## config.mk

```make
export PLATFORM = asap7
export DESIGN_NAME = uart_tx_fifo_flat
export DESIGN_NICKNAME = d
export VERILOG_FILES = /design/src/rtl/uart_tx_fifo_if.sv /design/src/rtl/uart_tx_fifo.sv /design/src/flat_wrapper.sv
export SDC_FILE = /design/constraint.sdc
export NUM_CORES = 1
export LEC_CHECK = 0
export ABC_AREA = 1
export BUFFER_PORTS_ARGS = -buffer_cell BUFx2_ASAP7_75t_R
export CAP_MARGIN = 30
export CORE_MARGIN = 1
export CORE_UTILIZATION = 40
export CORNER = BC
export CTS_BUF_LIST = BUFx16f_ASAP7_75t_R
export CTS_CLUSTER_SIZE = 40
export DETAILED_ROUTE_END_ITERATION = 10
export SYNTH_ARGS = -nofsm -noshare
export SYNTH_HDL_FRONTEND = slang
export SYNTH_SLANG_ARGS = --single-unit
```

## constraint.sdc

```tcl
# times in ps, capacitances in fF
create_clock -name Clock -period 398 [get_ports Clock]
set_clock_uncertainty 20 [all_clocks]
set_input_delay 39.8 -clock Clock [delete_from_list [all_inputs] [get_ports Clock]]
set_output_delay 39.8 -clock Clock [all_outputs]
set_load 0.5 [all_outputs]
```

## src/rtl/uart_tx_fifo_if.sv

```systemverilog
// Byte stream bundle between the CPU write port, the FIFO and the UART transmitter input.
// The slave modport is the FIFO's view; the master modport is the surrounding CPU/transmitter side.
interface uart_tx_fifo_if;
    logic [7:0] WrData;
    logic       WrValid;
    logic       WrReady;
    logic [7:0] DataOut;
    logic       DataOutValid;
    logic       DataOutReady;

    modport master (
        output WrData, WrValid, DataOutReady,
        input  WrReady, DataOut, DataOutValid
    );

    modport slave (
        input  WrData, WrValid, DataOutReady,
        output WrReady, DataOut, DataOutValid
    );
endinterface

```

## src/rtl/uart_tx_fifo.sv

```systemverilog
// First-word-fall-through byte FIFO feeding the UART transmitter.
// Also provides a fill count and a sticky overflow flag for polling software.
module uart_tx_fifo #(
    parameter  int unsigned Depth     = 16,
    localparam int unsigned AddrWidth = $clog2(Depth)
) (
    input  logic                 Clock,
    input  logic                 Reset_n,
    input  logic                 Flush,
    uart_tx_fifo_if.slave        bus,
    output logic [AddrWidth:0]   Count,
    output logic                 DropErr,
    input  logic                 DropClr
);

    localparam logic [AddrWidth:0] FullCount = (AddrWidth + 1)'(Depth);

    logic [7:0]           mem [Depth];
    logic [AddrWidth-1:0] rd_ptr;
    logic [AddrWidth-1:0] wr_ptr;
    logic [AddrWidth:0]   count;
    logic                 drop_err;
    logic                 wr_ready;
    logic                 rd_valid;
    logic                 push;
    logic                 pop;
    logic                 drop;

    // Handshake status comes only from the registered count, so a full FIFO
    // being popped still refuses a write in the same cycle.
    always_comb begin
        wr_ready = (count != FullCount);
        rd_valid = (count != '0);
        push     = bus.WrValid && wr_ready;
        pop      = rd_valid && bus.DataOutReady;
        drop     = bus.WrValid && !wr_ready;
    end

    always_ff @(posedge Clock) begin
        if (push && !Flush) begin
            mem[wr_ptr] <= bus.WrData;
        end
    end

    always_ff @(posedge Clock or negedge Reset_n) begin
        if (!Reset_n) begin
            rd_ptr <= '0;
            wr_ptr <= '0;
            count  <= '0;
        end else if (Flush) begin
            rd_ptr <= '0;
            wr_ptr <= '0;
            count  <= '0;
        end else begin
            if (push) begin
                wr_ptr <= wr_ptr + 1'b1;
            end
            if (pop) begin
                rd_ptr <= rd_ptr + 1'b1;
            end
            if (push && !pop) begin
                count <= count + 1'b1;
            end else if (pop && !push) begin
                count <= count - 1'b1;
            end
        end
    end

    // A new drop wins over a clear in the same cycle so no event is lost.
    always_ff @(posedge Clock or negedge Reset_n) begin
        if (!Reset_n) begin
            drop_err <= 1'b0;
        end else if (drop) begin
            drop_err <= 1'b1;
        end else if (DropClr) begin
            drop_err <= 1'b0;
        end
    end

    assign bus.WrReady      = wr_ready;
    assign bus.DataOutValid = rd_valid;
    assign bus.DataOut      = mem[rd_ptr];
    assign Count            = count;
    assign DropErr          = drop_err;

endmodule
```

## src/flat_wrapper.sv

```systemverilog
// flat-port wrapper written by rule: the top's interface ports become plain ports
module uart_tx_fifo_flat 
#(
    parameter  int unsigned Depth     = 16,
    localparam int unsigned AddrWidth = $clog2(Depth)
)
  (Clock, Reset_n, Flush, Count, DropErr, DropClr, bus_WrData, bus_WrValid, bus_DataOutReady, bus_WrReady, bus_DataOut, bus_DataOutValid);
  uart_tx_fifo_if bus_i ();
  input  logic Clock;
  input  logic Reset_n;
  input  logic Flush;
  output logic [AddrWidth:0] Count;
  output logic DropErr;
  input  logic DropClr;
  input wire logic [$bits(bus_i.WrData)-1:0] bus_WrData;
  input wire logic [$bits(bus_i.WrValid)-1:0] bus_WrValid;
  input wire logic [$bits(bus_i.DataOutReady)-1:0] bus_DataOutReady;
  output wire logic [$bits(bus_i.WrReady)-1:0] bus_WrReady;
  output wire logic [$bits(bus_i.DataOut)-1:0] bus_DataOut;
  output wire logic [$bits(bus_i.DataOutValid)-1:0] bus_DataOutValid;
  assign bus_i.WrData = bus_WrData;
  assign bus_i.WrValid = bus_WrValid;
  assign bus_i.DataOutReady = bus_DataOutReady;
  assign bus_WrReady = bus_i.WrReady;
  assign bus_DataOut = bus_i.DataOut;
  assign bus_DataOutValid = bus_i.DataOutValid;
  uart_tx_fifo #(.Depth(Depth)) u_core (.Clock(Clock), .Reset_n(Reset_n), .Flush(Flush), .bus(bus_i), .Count(Count), .DropErr(DropErr), .DropClr(DropClr));
endmodule
```

## asap7_excerpts/config.mk

```make
# From asap7/config.mk (excerpt)
# A value set with ?= is a default, which the design's own settings replace.
export DONT_USE_CELLS          = *x1p*_ASAP7* *xp*_ASAP7*
export DONT_USE_CELLS          += SDF* ICG*
export MIN_ROUTING_LAYER       ?= M2
export MIN_CLK_ROUTING_LAYER   ?= M4
export MAX_ROUTING_LAYER       ?= M7
```

## asap7_excerpts/tech.lef

```lef
# From asap7/lef/asap7_tech_1x_201209.lef (excerpt)
LAYER M2
  TYPE ROUTING ;
  DIRECTION HORIZONTAL ;
  WIDTH 0.018 ;
  PITCH 0.045 0.036 ;
END M2
LAYER M3
  TYPE ROUTING ;
  DIRECTION VERTICAL ;
  PITCH 0.036 ;
  WIDTH 0.018 ;
END M3
LAYER M4
  TYPE ROUTING ;
  DIRECTION HORIZONTAL ;
  PITCH 0.048 ;
  WIDTH 0.024 ;
END M4
LAYER M5
  TYPE ROUTING ;
  DIRECTION VERTICAL ;
  PITCH 0.048 ;
  WIDTH 0.024 ;
END M5
LAYER M6
  TYPE ROUTING ;
  DIRECTION HORIZONTAL ;
  PITCH 0.064 ;
  WIDTH 0.032 ;
END M6
LAYER M7
  TYPE ROUTING ;
  DIRECTION VERTICAL ;
  PITCH 0.064 ;
  WIDTH 0.032 ;
  TYPE ROUTING ;
  DIRECTION VERTICAL ;
END M7
# From asap7/lef/asap7sc7p5t_28_R_1x_220121a.lef (excerpt)
SITE asap7sc7p5t
  CLASS CORE ;
  SIZE 0.054 BY 0.270 ;
END asap7sc7p5t
```

## asap7_excerpts/setRC.tcl

```tcl
# From asap7/setRC.tcl (excerpt)
# Resistance in kohm and capacitance in fF, per um of wire. Final timing uses extracted values instead.
set_layer_rc -layer M2 -resistance 4.62311E-02 -capacitance 1.84542E-01
set_layer_rc -layer M3 -resistance 3.63251E-02 -capacitance 1.53955E-01
set_layer_rc -layer M4 -resistance 2.03083E-02 -capacitance 1.89434E-01
set_layer_rc -layer M5 -resistance 1.93005E-02 -capacitance 1.71593E-01
set_layer_rc -layer M6 -resistance 1.18619E-02 -capacitance 1.76146E-01
set_layer_rc -layer M7 -resistance 1.25311E-02 -capacitance 1.47030E-01
set_wire_rc -signal -resistance 3.23151E-02 -capacitance 1.73323E-01
set_wire_rc -clock -resistance 5.13971E-02 -capacitance 1.44549E-01
```

## asap7_excerpts/cells.lib

```liberty
/* An excerpt, not the whole library; the values are those that the flow read. Cells: for some kinds
   of gate, the type with the most total area after synthesis (run 1). Some cells of the worst setup
   path after synthesis (run 1) are included. Some of that path's arcs have their delay table, with
   only the index points near the path's slews and loads. Units and nominal conditions, the same in
   each file, are given once. Other cells, attributes and tables are omitted. */
/* asap7/lib/NLDM/asap7sc7p5t_AO_RVT_FF_nldm_211120.lib.gz */
library (asap7sc7p5t_AO_RVT_FF_nldm_211120) {
  delay_model : table_lookup;
  capacitive_load_unit (1,ff);
  leakage_power_unit : "1pW";
  time_unit : "1ps";
  voltage_unit : "1V";
  nom_temperature : 0;
  nom_voltage : 0.77;
  operating_conditions (PVT_0P77V_0C) {
    process : 1;
    temperature : 0;
    voltage : 0.77;
  }
  lu_table_template (delay_template_7x7_x1) {
    variable_1 : input_net_transition;
    variable_2 : total_output_net_capacitance;
  }
  cell (AO21x1_ASAP7_75t_R) {
    area : 0.08748;
    leakage_power () {
      value : 82.0151;
    }
    pin (Y) {
      direction : output;
      function : "(A1 * A2) + (B)";
    }
    pin (A1) {
      direction : input;
      capacitance : 0.620008;
    }
    pin (A2) {
      direction : input;
      capacitance : 0.634173;
    }
    pin (B) {
      direction : input;
      capacitance : 0.634463;
    }
  }
  cell (AOI21x1_ASAP7_75t_R) {
    area : 0.11664;
    pin (Y) {
      direction : output;
      function : "(!A1 * !B) + (!A2 * !B)";
      timing () {
        related_pin : "A2";
        timing_sense : negative_unate;
        timing_type : combinational;
        cell_rise (delay_template_7x7_x1) {
          index_1 ("10, 20, 40");
          index_2 ("5.76, 11.52, 23.04");
          values ( \
            "21.6687, 36.3202, 65.4578", \
            "24.143, 38.7732, 67.8957", \
            "28.7235, 43.594, 72.5818" \
          );
        }
      }
    }
    pin (A1) {
      direction : input;
      capacitance : 1.23979;
    }
    pin (A2) {
      direction : input;
      capacitance : 1.08977;
    }
    pin (B) {
      direction : input;
      capacitance : 1.24162;
    }
  }
}
/* asap7/lib/NLDM/asap7sc7p5t_INVBUF_RVT_FF_nldm_220122.lib.gz */
library (asap7sc7p5t_INVBUF_RVT_FF_nldm_211120) {
  lu_table_template (delay_template_7x7_x1) {
    variable_1 : input_net_transition;
    variable_2 : total_output_net_capacitance;
  }
  cell (INVx1_ASAP7_75t_R) {
    area : 0.04374;
    pin (Y) {
      direction : output;
      function : "!A";
      timing () {
        related_pin : "A";
        timing_sense : negative_unate;
        timing_type : combinational;
        cell_rise (delay_template_7x7_x1) {
          index_1 ("40, 80, 160");
          index_2 ("1.44, 2.88");
          values ( \
            "15.3862, 21.4407", \
            "20.7902, 28.861", \
            "28.3053, 39.0587" \
          );
        }
      }
    }
    pin (A) {
      direction : input;
      capacitance : 0.683716;
    }
  }
}
/* asap7/lib/NLDM/asap7sc7p5t_OA_RVT_FF_nldm_211120.lib.gz */
library (asap7sc7p5t_OA_RVT_FF_nldm_211120) {
  cell (OAI21x1_ASAP7_75t_R) {
    area : 0.11664;
    leakage_power () {
      value : 91.5746;
    }
    pin (Y) {
      direction : output;
      function : "(!A1 * !A2) + (!B)";
    }
    pin (A1) {
      direction : input;
      capacitance : 1.23921;
    }
    pin (A2) {
      direction : input;
      capacitance : 1.07892;
    }
    pin (B) {
      direction : input;
      capacitance : 1.37889;
    }
  }
}
/* asap7/lib/NLDM/asap7sc7p5t_SIMPLE_RVT_FF_nldm_211120.lib.gz */
library (asap7sc7p5t_SIMPLE_RVT_FF_nldm_250407) {
  lu_table_template (delay_template_7x7) {
    variable_1 : input_net_transition;
    variable_2 : total_output_net_capacitance;
  }
  cell (AND2x2_ASAP7_75t_R) {
    area : 0.08748;
    pin (Y) {
      direction : output;
      function : "(A * B)";
      timing () {
        related_pin : "B";
        timing_sense : positive_unate;
        timing_type : combinational;
        cell_fall (delay_template_7x7) {
          index_1 ("10, 20");
          index_2 ("1.44, 2.88");
          values ( \
            "15.5715, 17.8149", \
            "18.7696, 20.9977" \
          );
        }
      }
    }
    pin (A) {
      direction : input;
      capacitance : 0.565527;
    }
    pin (B) {
      direction : input;
      capacitance : 0.577011;
    }
  }
  cell (AND3x1_ASAP7_75t_R) {
    area : 0.08748;
    cell_leakage_power : 64.4823;
    leakage_power () {
      value : 64.4823;
    }
    pin (Y) {
      direction : output;
      function : "(A * B * C)";
    }
    pin (A) {
      direction : input;
      capacitance : 0.653322;
    }
    pin (B) {
      direction : input;
      capacitance : 0.612447;
    }
    pin (C) {
      direction : input;
      capacitance : 0.645417;
    }
  }
  cell (NAND2x1_ASAP7_75t_R) {
    area : 0.08748;
    pin (Y) {
      direction : output;
      function : "(!A) + (!B)";
      timing () {
        related_pin : "A";
        timing_sense : negative_unate;
        timing_type : combinational;
        cell_fall (delay_template_7x7) {
          index_1 ("20, 40, 80");
          index_2 ("2.88, 5.76, 11.52, 23.04");
          values ( \
            "12.9468, 19.0134, 30.6546, 53.8143", \
            "15.4823, 22.4075, 34.6387, 57.8623", \
            "18.6856, 27.2252, 41.2865, 65.868" \
          );
        }
      }
    }
    pin (A) {
      direction : input;
      capacitance : 1.07898;
    }
    pin (B) {
      direction : input;
      capacitance : 1.08055;
    }
  }
  cell (NOR2x1_ASAP7_75t_R) {
    area : 0.08748;
    cell_leakage_power : 45.8729;
    leakage_power () {
      value : 45.8729;
    }
    pin (Y) {
      direction : output;
      function : "(!A * !B)";
    }
    pin (A) {
      direction : input;
      capacitance : 1.08944;
    }
    pin (B) {
      direction : input;
      capacitance : 1.10419;
    }
  }
  cell (NOR2x2_ASAP7_75t_R) {
    area : 0.1458;
    pin (Y) {
      direction : output;
      function : "(!A * !B)";
      timing () {
        related_pin : "B";
        timing_sense : negative_unate;
        timing_type : combinational;
        cell_fall (delay_template_7x7) {
          index_1 ("10, 20, 40");
          index_2 ("2.88, 5.76");
          values ( \
            "9.18673, 12.7118", \
            "11.553, 15.7468", \
            "14.6501, 20.1329" \
          );
        }
      }
    }
    pin (A) {
      direction : input;
      capacitance : 2.10831;
    }
    pin (B) {
      direction : input;
      capacitance : 2.22658;
    }
  }
}
/* asap7/lib/NLDM/asap7sc7p5t_SEQ_RVT_FF_nldm_220123.lib */
library (asap7sc7p5t_SEQ_RVT_FF_nldm_220123) {
  cell (DFFHQNx1_ASAP7_75t_R) {
    area : 0.2916;
    leakage_power () {
      value : 150.698;
    }
    pin (QN) {
      direction : output;
      function : "IQN";
    }
    pin (CLK) {
      direction : input;
      capacitance : 0.52201;
    }
    pin (D) {
      direction : input;
      capacitance : 0.62135;
    }
    ff (IQN,IQNN) {
      clocked_on : "CLK";
      next_state : "!D";
    }
  }
}
```

* Use of the excerpt's cells after synthesis (run 1) *
instances and area
  cell              count  total area (µm²)
  DFFHQNx1          128    37.325
  AO21x1            143    12.510
  OAI21x1           88     10.264
  NOR2x1            107    9.360
  AOI21x1           52     6.065
  AND3x1            45     3.937
  INVx1             68     2.974
  NAND2x1           15     1.312
  AND2x2            12     1.050
  NOR2x2            3      0.437
  other types (23)  213    26.098
  total             874    111.333

* Cell delays on the worst setup path before layout (run 1) *
No wires, ideal clock.

start of the path
  path type = register to register
  clock arrival at the launching flip-flop = 0.0 ps

arc by arc
  cell         timing arc  edges         input slew (ps)  output load (fF)  arc delay (ps)  output arrival (ps)
  DFFASRHQNx1  CLK to QN   rise to fall  0.0              7.03              58.3            58.3
  NAND2x2      A to Y      fall to rise  46.3             2.91              20.7            79.0
  NOR2x2       B to Y      rise to fall  22.7             5.32              15.7            94.6
  AOI21x1      A2 to Y     fall to rise  19.9             6.76              26.7            121.3
  NAND2x1      A to Y      rise to fall  45.4             7.58              27.0            148.3
  INVx1        A to Y      fall to rise  40.7             2.73              20.9            169.2
  FAx1         CI to CON   rise to fall  25.9             2.86              26.2            195.4
  FAx1         CI to CON   fall to rise  42.3             1.01              25.4            220.8
  XNOR2x2      B to Y      rise to fall  35.5             1.80              30.4            251.2
  AND2x2       B to Y      fall to fall  10.1             1.23              15.3            266.4
  OAI22x1      B2 to Y     fall to rise  6.9              0.62              9.4             275.9

at the end point
  data arrival time = 275.9 ps
  required time = 362.3 ps
  setup slack = 86.4 ps

==> results of run 1 <==
[power by group through the flow]
stage	sequential (W)	clock, W	combinational, W
finish	0.000789	0.000744	0.000770
global route	0.000794	0.000765	0.000807
CTS	0.000790	0.000746	0.000774
detailed placement	0.000804	0	0.000768
global placement	0.000804	0	0.000764
floorplan	0.000788	0	0.000686
[layout make-up]
| cell class | count | share of cell area [%] |
|---|---|---|
| clock buffers | 20 | 5.29 |
| tie cells | 14 | 0.505 |
| well taps | 122 | 2.93 |
| clock inverters | 12 | 0.938 |
| inverters | 70 | 2.55 |
| repair buffers | 58 | 3.75 |
| multi-input cells | 592 | 48.9 |
| flip-flops and latches | 142 | 35.2 |
[logic make-up (layout without fill, tap and decap cells)]
kind of cell | after synthesis | in the layout
fa+ha+maj | 2 | 2
flops | 142 | 142
buf+inv | 139 | 160
simple gates | 203 | 203
compound gates | 385 | 385
other cells | 1 | 14
xor+xnor | 2 | 2
[state kept, by name (all words and copies together) (netlist names)]
| signal | flops |
|---|---|
| u_core.mem | 128 |
| u_core.DropErr | 1 |
| u_core.rd_ptr | 4 |
| u_core.Count | 5 |
| u_core.wr_ptr | 4 |
[cells in the final DEF (no fill, tap or decap)]
| cell | instances |
|---|---|
| OAI22x1 | 4 |
| XNOR2x2 | 1 |
| DFFHQNx1 | 128 |
| BUFx3 | 12 |
| OR4x1 | 5 |
| BUFx2 | 44 |
| INVx2 | 5 |
| CKINVDCx5p33 | 1 |
| NAND2x2 | 11 |
| NAND2x1 | 15 |
| BUFx6f | 2 |
| NOR2x1 | 107 |
| AND2x2 | 12 |
| AOI211x1 | 1 |
| AO32x1 | 2 |
| OR3x1 | 1 |
| DFFASRHQNx1 | 14 |
| NAND3x1 | 1 |
| AO21x2 | 60 |
| INVx1 | 69 |
| INVx5 | 3 |
| AOI21x1 | 52 |
| AND4x2 | 1 |
| AO21x1 | 143 |
| OR2x2 | 1 |
| NOR2x2 | 3 |
| TIEHIx1 | 14 |
| OAI21x1 | 88 |
| INVx3 | 4 |
| OA31x2 | 1 |
| AND3x1 | 45 |
| XOR2x2 | 1 |
| OA21x2 | 34 |
| AND3x4 | 1 |
| BUFx16f | 20 |
| FAx1 | 2 |
[through the flow]
stage                     instance area (um^2)  worst slack [ps]  total power, W
after global placement                     113              75.0         0.00157
after global routing                       121              57.5         0.00237
after floorplan                            112              86.4         0.00147
after CTS                                  121              69.9         0.00231
after detailed placement                   113              72.0         0.00157
final                                      121              62.3         0.00230
[layer usage]
| layer | GRT usage (%) | routed length (um) | part of all wire (%) | up-vias |
|---|---|---|---|---|
| M1 | - | - | - | 2972 |
| M2 | 21.1 | 1050 | 42 | 4299 |
| M3 | 18.1 | 1280 | 51 | 284 |
| M4 | 1.66 | 137 | 5.5 | 53 |
| M5 | 1.84 | 45 | 1.8 | 0 |
| M6 | 0 | 0 | 0 | 0 |
| M7 | 0 | 0 | 0 | - |
[synthesized netlist by cell type (all sizes together)]
master       n
OR4          5
AND2        12
OR2          1
OA31         1
OAI21       88
AND4         1
AO32         2
NOR2       110
INV         70
XOR2         1
OAI22        4
XNOR2        1
AND3        46
NAND2       26
AO21       203
TIEHI        1
OA21        34
DFFHQN     128
BUF         69
DFFASRHQN   14
AOI21       52
NAND3        1
AOI211       1
FA           2
OR3          1
[what timing repair did]
action | CTS | global route
endpoints found under the setup margin | 0 | 0
endpoints found under the hold margin | 49 | 0
hold buffers | 15 | 0
[final timing paths]
kind	from	to	slack (ps)	depth (start not counted)
setup / recovery	u_core.rd_ptr[0]$_DFFE_PN0P_	bus_DataOut[7]	62	7
hold / removal	bus_DataOutReady	u_core.rd_ptr[0]$_DFFE_PN0P_	4	4
setup reg to reg	u_core.Count[0]$_DFFE_PN0P_	u_core.Count[3]$_DFFE_PN0P_	71	10
hold reg to reg	u_core.mem[3][5]$_DFFE_PP_	u_core.mem[3][5]$_DFFE_PP_	23	2
max in group asynchronous	Reset_n	u_core.wr_ptr[3]$_DFFE_PN0P_	332	4
min in group asynchronous	Reset_n	u_core.DropErr$_DFFE_PN0P_	11	4
[worst max-delay path, cell delays in order (launching register included)]
cell         delay (ps)
DFFASRHQNx1          42
BUFx3                40
AO21x1               34
AO21x1               16
AND2x2               16
AO21x1               17
OAI21x1              11
BUFx2                14
==> qor.csv, run 1 <==
stage,metric,value,unit
global_route,grt_first_pass_wirelength,3.74,mm
synthesis,yosys.area.top_type_share,33.5,%
synthesis,synth_compound_area_share,35.6,%
synthesis,synthAdderAreaFrac,0.367,%
route,drtAntennaViolNets,0,
synthesis,synth_seq_cells,142,
sta,setup_viol,0,
hold_path,min-delay-path-class,in -> reg,
worst_setup_path,path_max_fanout,66,
pwr,p_sw_share,32.8,%
sta,min_period,336,ps
status,outcome,"complete, no violations",
sta,setup_tns,0,ps
sta,fin_crit_sh,84.3,%
clock_tree,cts_tree,built,
worst_setup_path,cp.arrival,276,ps
pwr,pwr-share-clk,32.3,%
die,die_h,18.7,um
pwr,seq_power_share,34.3,%
synthesis,synth_area_leaders,"DFFHQNx1 (34%), AO21x1 (11%), OAI21x1 (9.2%)",
sta,slew_headroom,48.2,%
clock_tree,cts_root_buf,BUFx16f,
sta,slew_viol_final,0,
synthesis,yosysUniqueCellTypes,33,
sta,clock.fmax,2980,MHz
sta,worst_slew_pin_slew,166,ps
die,rows,61,
final_layout,drive_above_1_share,23.9,%
global_route,grt_max_degree,67,
clock_tree,clk_pin_slew,10,ps
final_layout,final_nets,911,
final_layout,final_cells,1030,
synthesis,synth_comb_area_leader,compound AO/OA/AOI/OAI gates,
die,initial_core_util,40.6,%
synthesis,synth.yosys.seq_area_share,38.3,%
sta,hold_viol,0,
route,viasPerCell,7.39,
die,dieArea,349,um^2
route,drt-total-wl,2.51,mm
global_route,grt_use_total,8.79,%
final_layout,finalCoreUtilization,44.3,%
worst_setup_path,worstPathRequired,338,ps
synthesis,yosysTopAreaCell,DFFHQNx1,
synthesis,synth_warnings,1,
synthesis,yosys.area_share.simple,16.9,%
place,dp_hpwl,1.63,mm
clock_tree,cts_buffers,17,
final_layout,synthToLayoutAreaGrowth,8.89,%
synthesis,synth.avg_cell_area,0.127,um^2
clock_tree,clkLatencyLatePin,49,ps
sta,grt_setup_unrepaired,false,
route,drc_errors,0,
pwr,power_density,19000,nW/um^2
final_layout,multi_input_area,59.2,um^2
synthesis,synthCells,874,
place,place_congestion,0.555,
pwr,leakage,75.5,nW
final_layout,n_antenna_cell,0,
die,core_area,274,um^2
clock_tree,clockBufferDepth,2,
clock_tree,cts.htree.levels,4,
global_route,grt_pass1_vias,6754,
route,first_pass_iters,3,
flow_run,maxCapViolations,0,
worst_setup_path,critPathKind,reg -> out,
sta,hold_ws,4.24,ps
pwr,p_int,0.00155,W
global_route,grt_overflow,0,
pwr,p_comb_share,33.4,%
clock_tree,cts_setup_buffers,0,
die,io_pins,30,
final_layout,regArea,42.6,um^2
place,dp_cells,983,
route,first_iter_violations,239,
worst_setup_path,end_kind,output port,
clock_tree,postCtsResizedCells,0,
clock_tree,cts_num_sinks,142,
place,io_buffers,29,
route,num_vias,7608,
route,wl_per_cell,2.43,um
worst_setup_path,cp-start-kind,register,
pwr,p_switching,0.000755,W
synthesis,syn-cell-area,111,um^2
synthesis,synth_xor_area_share,0.288,%
pwr,ir_drop,0.00828,V
final_layout,nFillCells,1361,
die,die_x,18.7,um
Note: power is estimated with default switching activity, not from simulation.
==> run 2: changes to the inputs <==
clock period = 276 ps   (was 398 ps; I/O delays follow)
==> run 2 against run 1 <==
  * The run now ends with setup timing unresolved
  * Register-to-register slack worse by 63 ps
  * Non-clock buffer count increased by 42
  * Sequential share of layout area down 1.6 points
  * Sequential cell count is the same
  * Die area unchanged
  * Utilization is 2.2 points higher
  * Clock power is 56% higher
  * Count of clock-buffer cells in the layout increased by 2
  * Total power grew 54%
  * Combinational power rose by 65%
  * Sequential power rose by 43%
==> qor.csv, run 2 (synthesis gave the netlist of run 1 again) <==
stage,metric,value,unit,change
final_layout,largest_reg_flops,128,,unchanged
sta,min_period,278,ps,
final_layout,finalCoreUtilization,46.4,%,+2.2 points
final_layout,drive_above_1_share,27.6,%,+3.7 points
worst_setup_path,path_max_fanout,4,,-94%
final_layout,regMostFlops,u_core.mem,,
final_layout,final_nets,953,,+4.6%
sta,hold_viol,0,,unchanged
die,die_h,18.7,um,unchanged
route,drtAntennaViolNets,0,,unchanged
flow_run,maxCapViolations,0,,unchanged
final_layout,final_area,127,um^2,+4.9%
place,placed_area,114,um^2,+1.6%
final_layout,synthToLayoutAreaGrowth,14.2,%,
route,viasPerCell,7.35,,-0.55%
worst_setup_path,cp.arrival,231,ps,-45 ps
worst_setup_path,cp-start-kind,register,,
die,io_pins,30,,unchanged
sta,fin_crit_sh,101,%,
sta,grt_setup_unrepaired,true,,
final_layout,nFillCells,1354,,-0.51%
hold_path,min-delay-path-class,in -> reg,,
die,core_area,274,um^2,unchanged
pwr,leakage,81.5,nW,+7.9%
sta,clock.fmax,3590,MHz,
global_route,grt_use_total,9.25,%,+0.46 points
die,die_x,18.7,um,unchanged
final_layout,final_cells,1071,,+4.0%
route,drc_errors,0,,unchanged
place,dp_hpwl,1.70,mm,+4.2%
clock_tree,cts_num_sinks,142,,unchanged
global_route,grt_overflow,0,,unchanged
route,first_iter_violations,188,,-21%
sta,slew_headroom,59.6,%,+11 points
route,drt-total-wl,2.63,mm,+5.0%
clock_tree,cts.htree.levels,4,,unchanged
final_layout,mostFrequentLayoutCells,"AO21x1 (143), DFFHQNx1 (128), NOR2x1 (107)",,
global_route,grt_first_pass_wirelength,3.94,mm,+5.2%
status,outcome,"finished, violations left",,
die,rows,61,,unchanged
clock_tree,clk_pin_slew,10,ps,about the same
global_route,grt_max_degree,35,,-48%
clock_tree,cts_buffers,17,,unchanged
final_layout,n_antenna_cell,0,,unchanged
global_route,grt_pass1_vias,6900,,+2.2%
worst_setup_path,critPathKind,reg -> out,,
clock_tree,clkLatencyLatePin,47,ps,-2 ps
sta,setup_ws,-2.26,ps,-64.6 ps
sta,setup_tns,-2.26,ps,-2.26 ps
sta,setup_viol,1,,+1
pwr,ir_drop,0.0128,V,+54%
pwr,power_density,27900,nW/um^2,+47%
sta,slew_viol_final,0,,unchanged
worst_setup_path,end_kind,output port,,
die,initial_core_util,40.6,%,unchanged
route,first_pass_iters,3,,unchanged
place,io_buffers,29,,unchanged
status,violations,setup timing,,
place,dp_cells,999,,+1.6%
pwr,p_total,0.00355,W,+54%
worst_setup_path,worstPathRequired,228,ps,-110 ps
route,num_vias,7867,,+3.4%
clock_tree,cts_tree,built,,
route,wl_per_cell,2.46,um,+0.97%
clock_tree,clockBufferDepth,2,,unchanged
die,dieArea,349,um^2,unchanged
place,place_congestion,0.548,,-1.2%
final_layout,final_common_cell,AO21x1,,
sta,worst_slew_pin_slew,129,ps,-36.3 ps
clock_tree,cts_root_buf,BUFx16f,,
run 2: final timing paths:
path                                              start                      endpoint  slack, ps  cells after the start
setup / recovery           u_core.rd_ptr[0]$_DFFE_PN0P_                bus_DataOut[0]         -2                      9
hold / removal                         bus_DataOutReady   u_core.Count[4]$_DFFE_PN0P_          4                      5
setup reg to reg            u_core.Count[2]$_DFFE_PN0P_    u_core.mem[7][1]$_DFFE_PP_          8                      9
hold reg to reg              u_core.mem[3][5]$_DFFE_PP_    u_core.mem[3][5]$_DFFE_PP_         23                      2
max in group asynchronous                       Reset_n  u_core.rd_ptr[2]$_DFFE_PN0P_        208                      5
min in group asynchronous                       Reset_n    u_core.DropErr$_DFFE_PN0P_         10                      5
run 2: through the flow:
step	setup WS [ps]	hold slack (ps)
3_3_place_gp	14.0	12.2
6_report	-2.26	4.48
4_1_cts	-2.28	0.487
2_1_floorplan	-16.3	-9.30
3_5_place_dp	12.4	12.6
5_1_grt	-6.54	6.59
run 2: layer usage:
metal	global-route usage, %	routed length [um]	vias to the layer above
M6	0	0	0
M7	0	0	-
M2	22.4	1070	4418
M1	-	-	3055
M4	1.63	171	48
M5	1.50	34	0
M3	19.2	1350	346
run 2: critical path: stages (launching register included):
cell and delay [ps]:
DFFASRHQNx1 50, INVx2 18, BUFx6f 17, BUFx4f 15
AO21x1 13, AO21x1 14, AOI21x1 10, OAI21x1 17
OAI21x1 11, BUFx2 15
run 2: layout make-up:
class / count / area (um^2) / area share (%)
inverters: 70 / 3.12 / 2.45
clock buffers: 22 / 7.06 / 5.55
multi-input cells: 592 / 59.3 / 46.6
flip-flops and latches: 142 / 42.6 / 33.5
repair buffers: 100 / 9.56 / 7.52
tie cells: 14 / 0.612 / 0.481
well taps: 122 / 3.56 / 2.80
clock inverters: 9 / 1.36 / 1.07
run 2: what timing repair did:
action | 4_1_cts | 5_1_grt
cloned | 6 | 0
hold buffers | 28 | 0
resized for setup | 27 | 1
hold endpoints to repair | 57 | 0
setup buffers | 7 | 0
pin swaps | 13 | 5
endpoints found under the setup margin | 8 | 8
run 2: power breakdown:
part           internal (W)  switching [W]  total (W)
Sequential          0.00103       0.000101    0.00113
Clock              0.000749       0.000409    0.00116
Combinational      0.000628       0.000640    0.00127
==> run 3: changes to the inputs <==
MAX_ROUTING_LAYER = M5   (was default)
==> run 3 against run 2 <==
  * The flow still finishes with violations (setup timing)
  * Count of clock-buffer cells in the layout shrank 2
  * Utilization grew 0.35 points
  * Design area grew 0.76%
  * Routed wire length grew 1.1%
  * Total power shrank 0.29%
  * Critical endpoint is now bus_DataOut[1]
  * Largest power group unchanged
==> qor.csv, run 3 (synthesis gave the netlist of run 1 again) <==
stage,metric,value,unit,change
worst_setup_path,worst_path_most_repeated_cell,AO21x1,,
worst_setup_path,critPathKind,reg -> out,,
clock_tree,cts_tree,built,,
pwr,leakage,82.3,nW,+0.93%
sta,slew_viol_final,0,,unchanged
worst_setup_path,critical_path_buf_inv_count,2,,-2
die,rows,61,,unchanged
clock_tree,cts_buffers,17,,unchanged
pwr,pwr-share-clk,31.7,%,-0.9 points
hold_path,min-delay-path-class,in -> reg,,
die,core_area,274,um^2,unchanged
route,wl_per_cell,2.47,um,+0.45%
route,m3_length,1.35,mm,about the same
sta,hold_viol,0,,unchanged
pwr,p_int,0.00237,W,-1.6%
worst_setup_path,cpPeakStageDelay,48,ps,-3 ps
sta,fin_crit_sh,101,%,-0.11 points
worst_setup_path,worstPathCellList,BUFx6f -> AO21x1 -> AO21x1 -> AND2x2 -> AO21x1 -> OAI21x1 -> BUFx3,,
route,viasPerCell,7.27,,-1.0%
pwr,p_comb_share,36.4,%,+0.7 points
route,num_vias,7838,,-0.37%
die,dieArea,349,um^2,unchanged
sta,setup_ws,-1.96,ps,+0.295 ps
global_route,grt_max_degree,35,,unchanged
sta,setup_viol,7,,+6
global_route,grt_pass1_vias,6965,,+0.94%
route,drc_errors,0,,unchanged
final_layout,mostFrequentLayoutCells,"AO21x1 (143), DFFHQNx1 (128), NOR2x1 (107)",,
sta,worst_slew_pin_slew,130,ps,+0.818 ps
flow_run,maxCapViolations,0,,unchanged
pwr,p_sw_share,33.2,%,+0.88 points
clock_tree,clockBufferDepth,2,,unchanged
pwr,ir_drop,0.0122,V,-4.8%
route,first_pass_iters,4,,+1
final_layout,regMostFlops,u_core.mem,,
sta,grt_setup_unrepaired,true,,
sta,clock.fmax,3600,MHz,+0.11%
global_route,grt_use_total,12.2,%,+2.9 points
pwr,power_density,27700,nW/um^2,-1.0%
pwr,seq_power_share,31.9,%,about the same
final_layout,drive_above_1_share,28.2,%,+0.63 points
worst_setup_path,end_kind,output port,,
place,dp_hpwl,1.68,mm,-0.77%
worst_setup_path,cp.arrival,230,ps,about the same
clock_tree,clkLatencyLatePin,48,ps,about the same
global_route,grt_overflow,0,,unchanged
clock_tree,cts_num_sinks,142,,unchanged
clock_tree,cts.htree.levels,4,,unchanged
final_layout,largest_reg_flops,128,,unchanged
route,wl_m2,1.08,mm,+0.47%
route,drt-total-wl,2.66,mm,+1.1%
sta,min_period,278,ps,-0.295 ps
status,outcome,"finished, violations left",,
die,initial_core_util,40.6,%,unchanged
worst_setup_path,path_max_fanout,32,,+28
final_layout,synthToLayoutAreaGrowth,15.1,%,
clock_tree,cts_root_buf,BUFx16f,,
clock_tree,clk_pin_slew,10,ps,about the same
final_layout,final_nets,959,,+0.63%
pwr,p_total,0.00354,W,-0.29%
pwr,p_switching,0.00118,W,+2.4%
sta,slew_headroom,59.3,%,-0.26 points
worst_setup_path,cp-start-kind,register,,
die,io_pins,30,,unchanged
worst_setup_path,path_delay_family,compound AO/OA/AOI/OAI gates,,
place,io_buffers,29,,unchanged
die,die_x,18.7,um,unchanged
worst_setup_path,cp_slowest_cell,DFFASRHQNx1,,
route,routed-wl-m4,182,um,+6.4%
final_layout,nFillCells,1367,,+0.96%
route,drtAntennaViolNets,0,,unchanged
die,die_h,18.7,um,unchanged
route,first_iter_violations,191,,+1.6%
worst_setup_path,worstPathRequired,228,ps,about the same
place,place_congestion,0.604,,+10%
final_layout,finalCoreUtilization,46.8,%,+0.35 points
final_layout,n_antenna_cell,0,,unchanged
global_route,grt_first_pass_wirelength,3.96,mm,+0.51%
status,violations,setup timing,,
final_layout,final_common_cell,AO21x1,,
## run 3: path summary, 6_finish.rpt
path	to	slack, ps	depth (start not counted)	startpoint
min reg2reg	u_core.mem[7][3]$_DFFE_PP_	23	2	u_core.mem[7][3]$_DFFE_PP_
max in group asynchronous	u_core.rd_ptr[1]$_DFFE_PN0P_	210	5	Reset_n
max reg2reg	u_core.Count[3]$_DFFE_PN0P_	10	10	u_core.Count[2]$_DFFE_PN0P_
max	bus_DataOut[1]	-2	7	u_core.rd_ptr[1]$_DFFE_PN0P_
min in group asynchronous	u_core.DropErr$_DFFE_PN0P_	11	5	Reset_n
min	u_core.DropErr$_DFFE_PN0P_	7	5	bus_WrValid
## run 3: power groups by stage
stage	registers [W]	logic (W)	clock network [W]
3_5_place_dp	0.00115	0.00116	0
2_1_floorplan	0.00114	0.000991	0
3_3_place_gp	0.00115	0.00115	0
5_1_grt	0.00114	0.00134	0.00116
4_1_cts	0.00113	0.00127	0.00113
6_report	0.00113	0.00129	0.00112
## run 3: per-stage QoR
| stage | setup TNS [ps] | area [um^2] | hold WS (ps) | setup WS (ps) | std cells |
|---|---|---|---|---|---|
| after floorplan | -25.4 | 112 | -9.30 | -16.3 | 887 |
| after global placement | 0 | 114 | 12.3 | 14.0 | 999 |
| after detailed placement | 0 | 114 | 12.9 | 11.7 | 999 |
| after CTS | -25.0 | 128 | 3.49 | -4.49 | 1075 |
| after global routing | -52.7 | 128 | 6.64 | -7.55 | 1078 |
| final | -5.35 | 128 | 7.17 | -1.96 | 1078 |
## run 3: layer usage
metal / part of all wire [%] / vias to the layer above / GRT usage [%]
M5: 1.7 / 0 / 1.96
M1: - / 3068 / -
M4: 6.8 / 48 / 1.96
M3: 51 / 342 / 19.2
M6: 0 / 0 / -
M2: 41 / 4380 / 22.3
M7: 0 / - / -
## run 3: what timing repair did
action / CTS / global route
hold buffers: 29 / 0
setup buffers: 8 / 1
endpoints found under the setup margin: 8 / 8
cloned: 7 / 2
hold endpoints to repair: 57 / 0
resized for setup: 32 / 7
pin swaps: 6 / 8
## run 3: layout make-up
cell class                      count  area [um^2]  share of cell area, %
Sequential cell                   142         42.6                   33.3
Multi-Input combinational cell    592         59.3                   46.3
Tap cell                          122         3.56                   2.78
Clock buffer                       20         6.42                   5.01
Inverter                           70         3.15                   2.46
Clock inverter                     12         2.16                   1.68
Timing Repair Buffer              106         10.3                   8.07
Tie cell                           14        0.612                  0.478
## run 3: worst reg2reg max path, delay by kind of cell (launching register included)
family | cells | stage delay, ps
buffers and inverters | 1 | 10
adders and majority gates | 2 | 49
DFF | 1 | 55
AOI/OAI and AO/OA | 2 | 29
and+or+nand+nor | 4 | 60
xor gates and xnor gates | 1 | 30
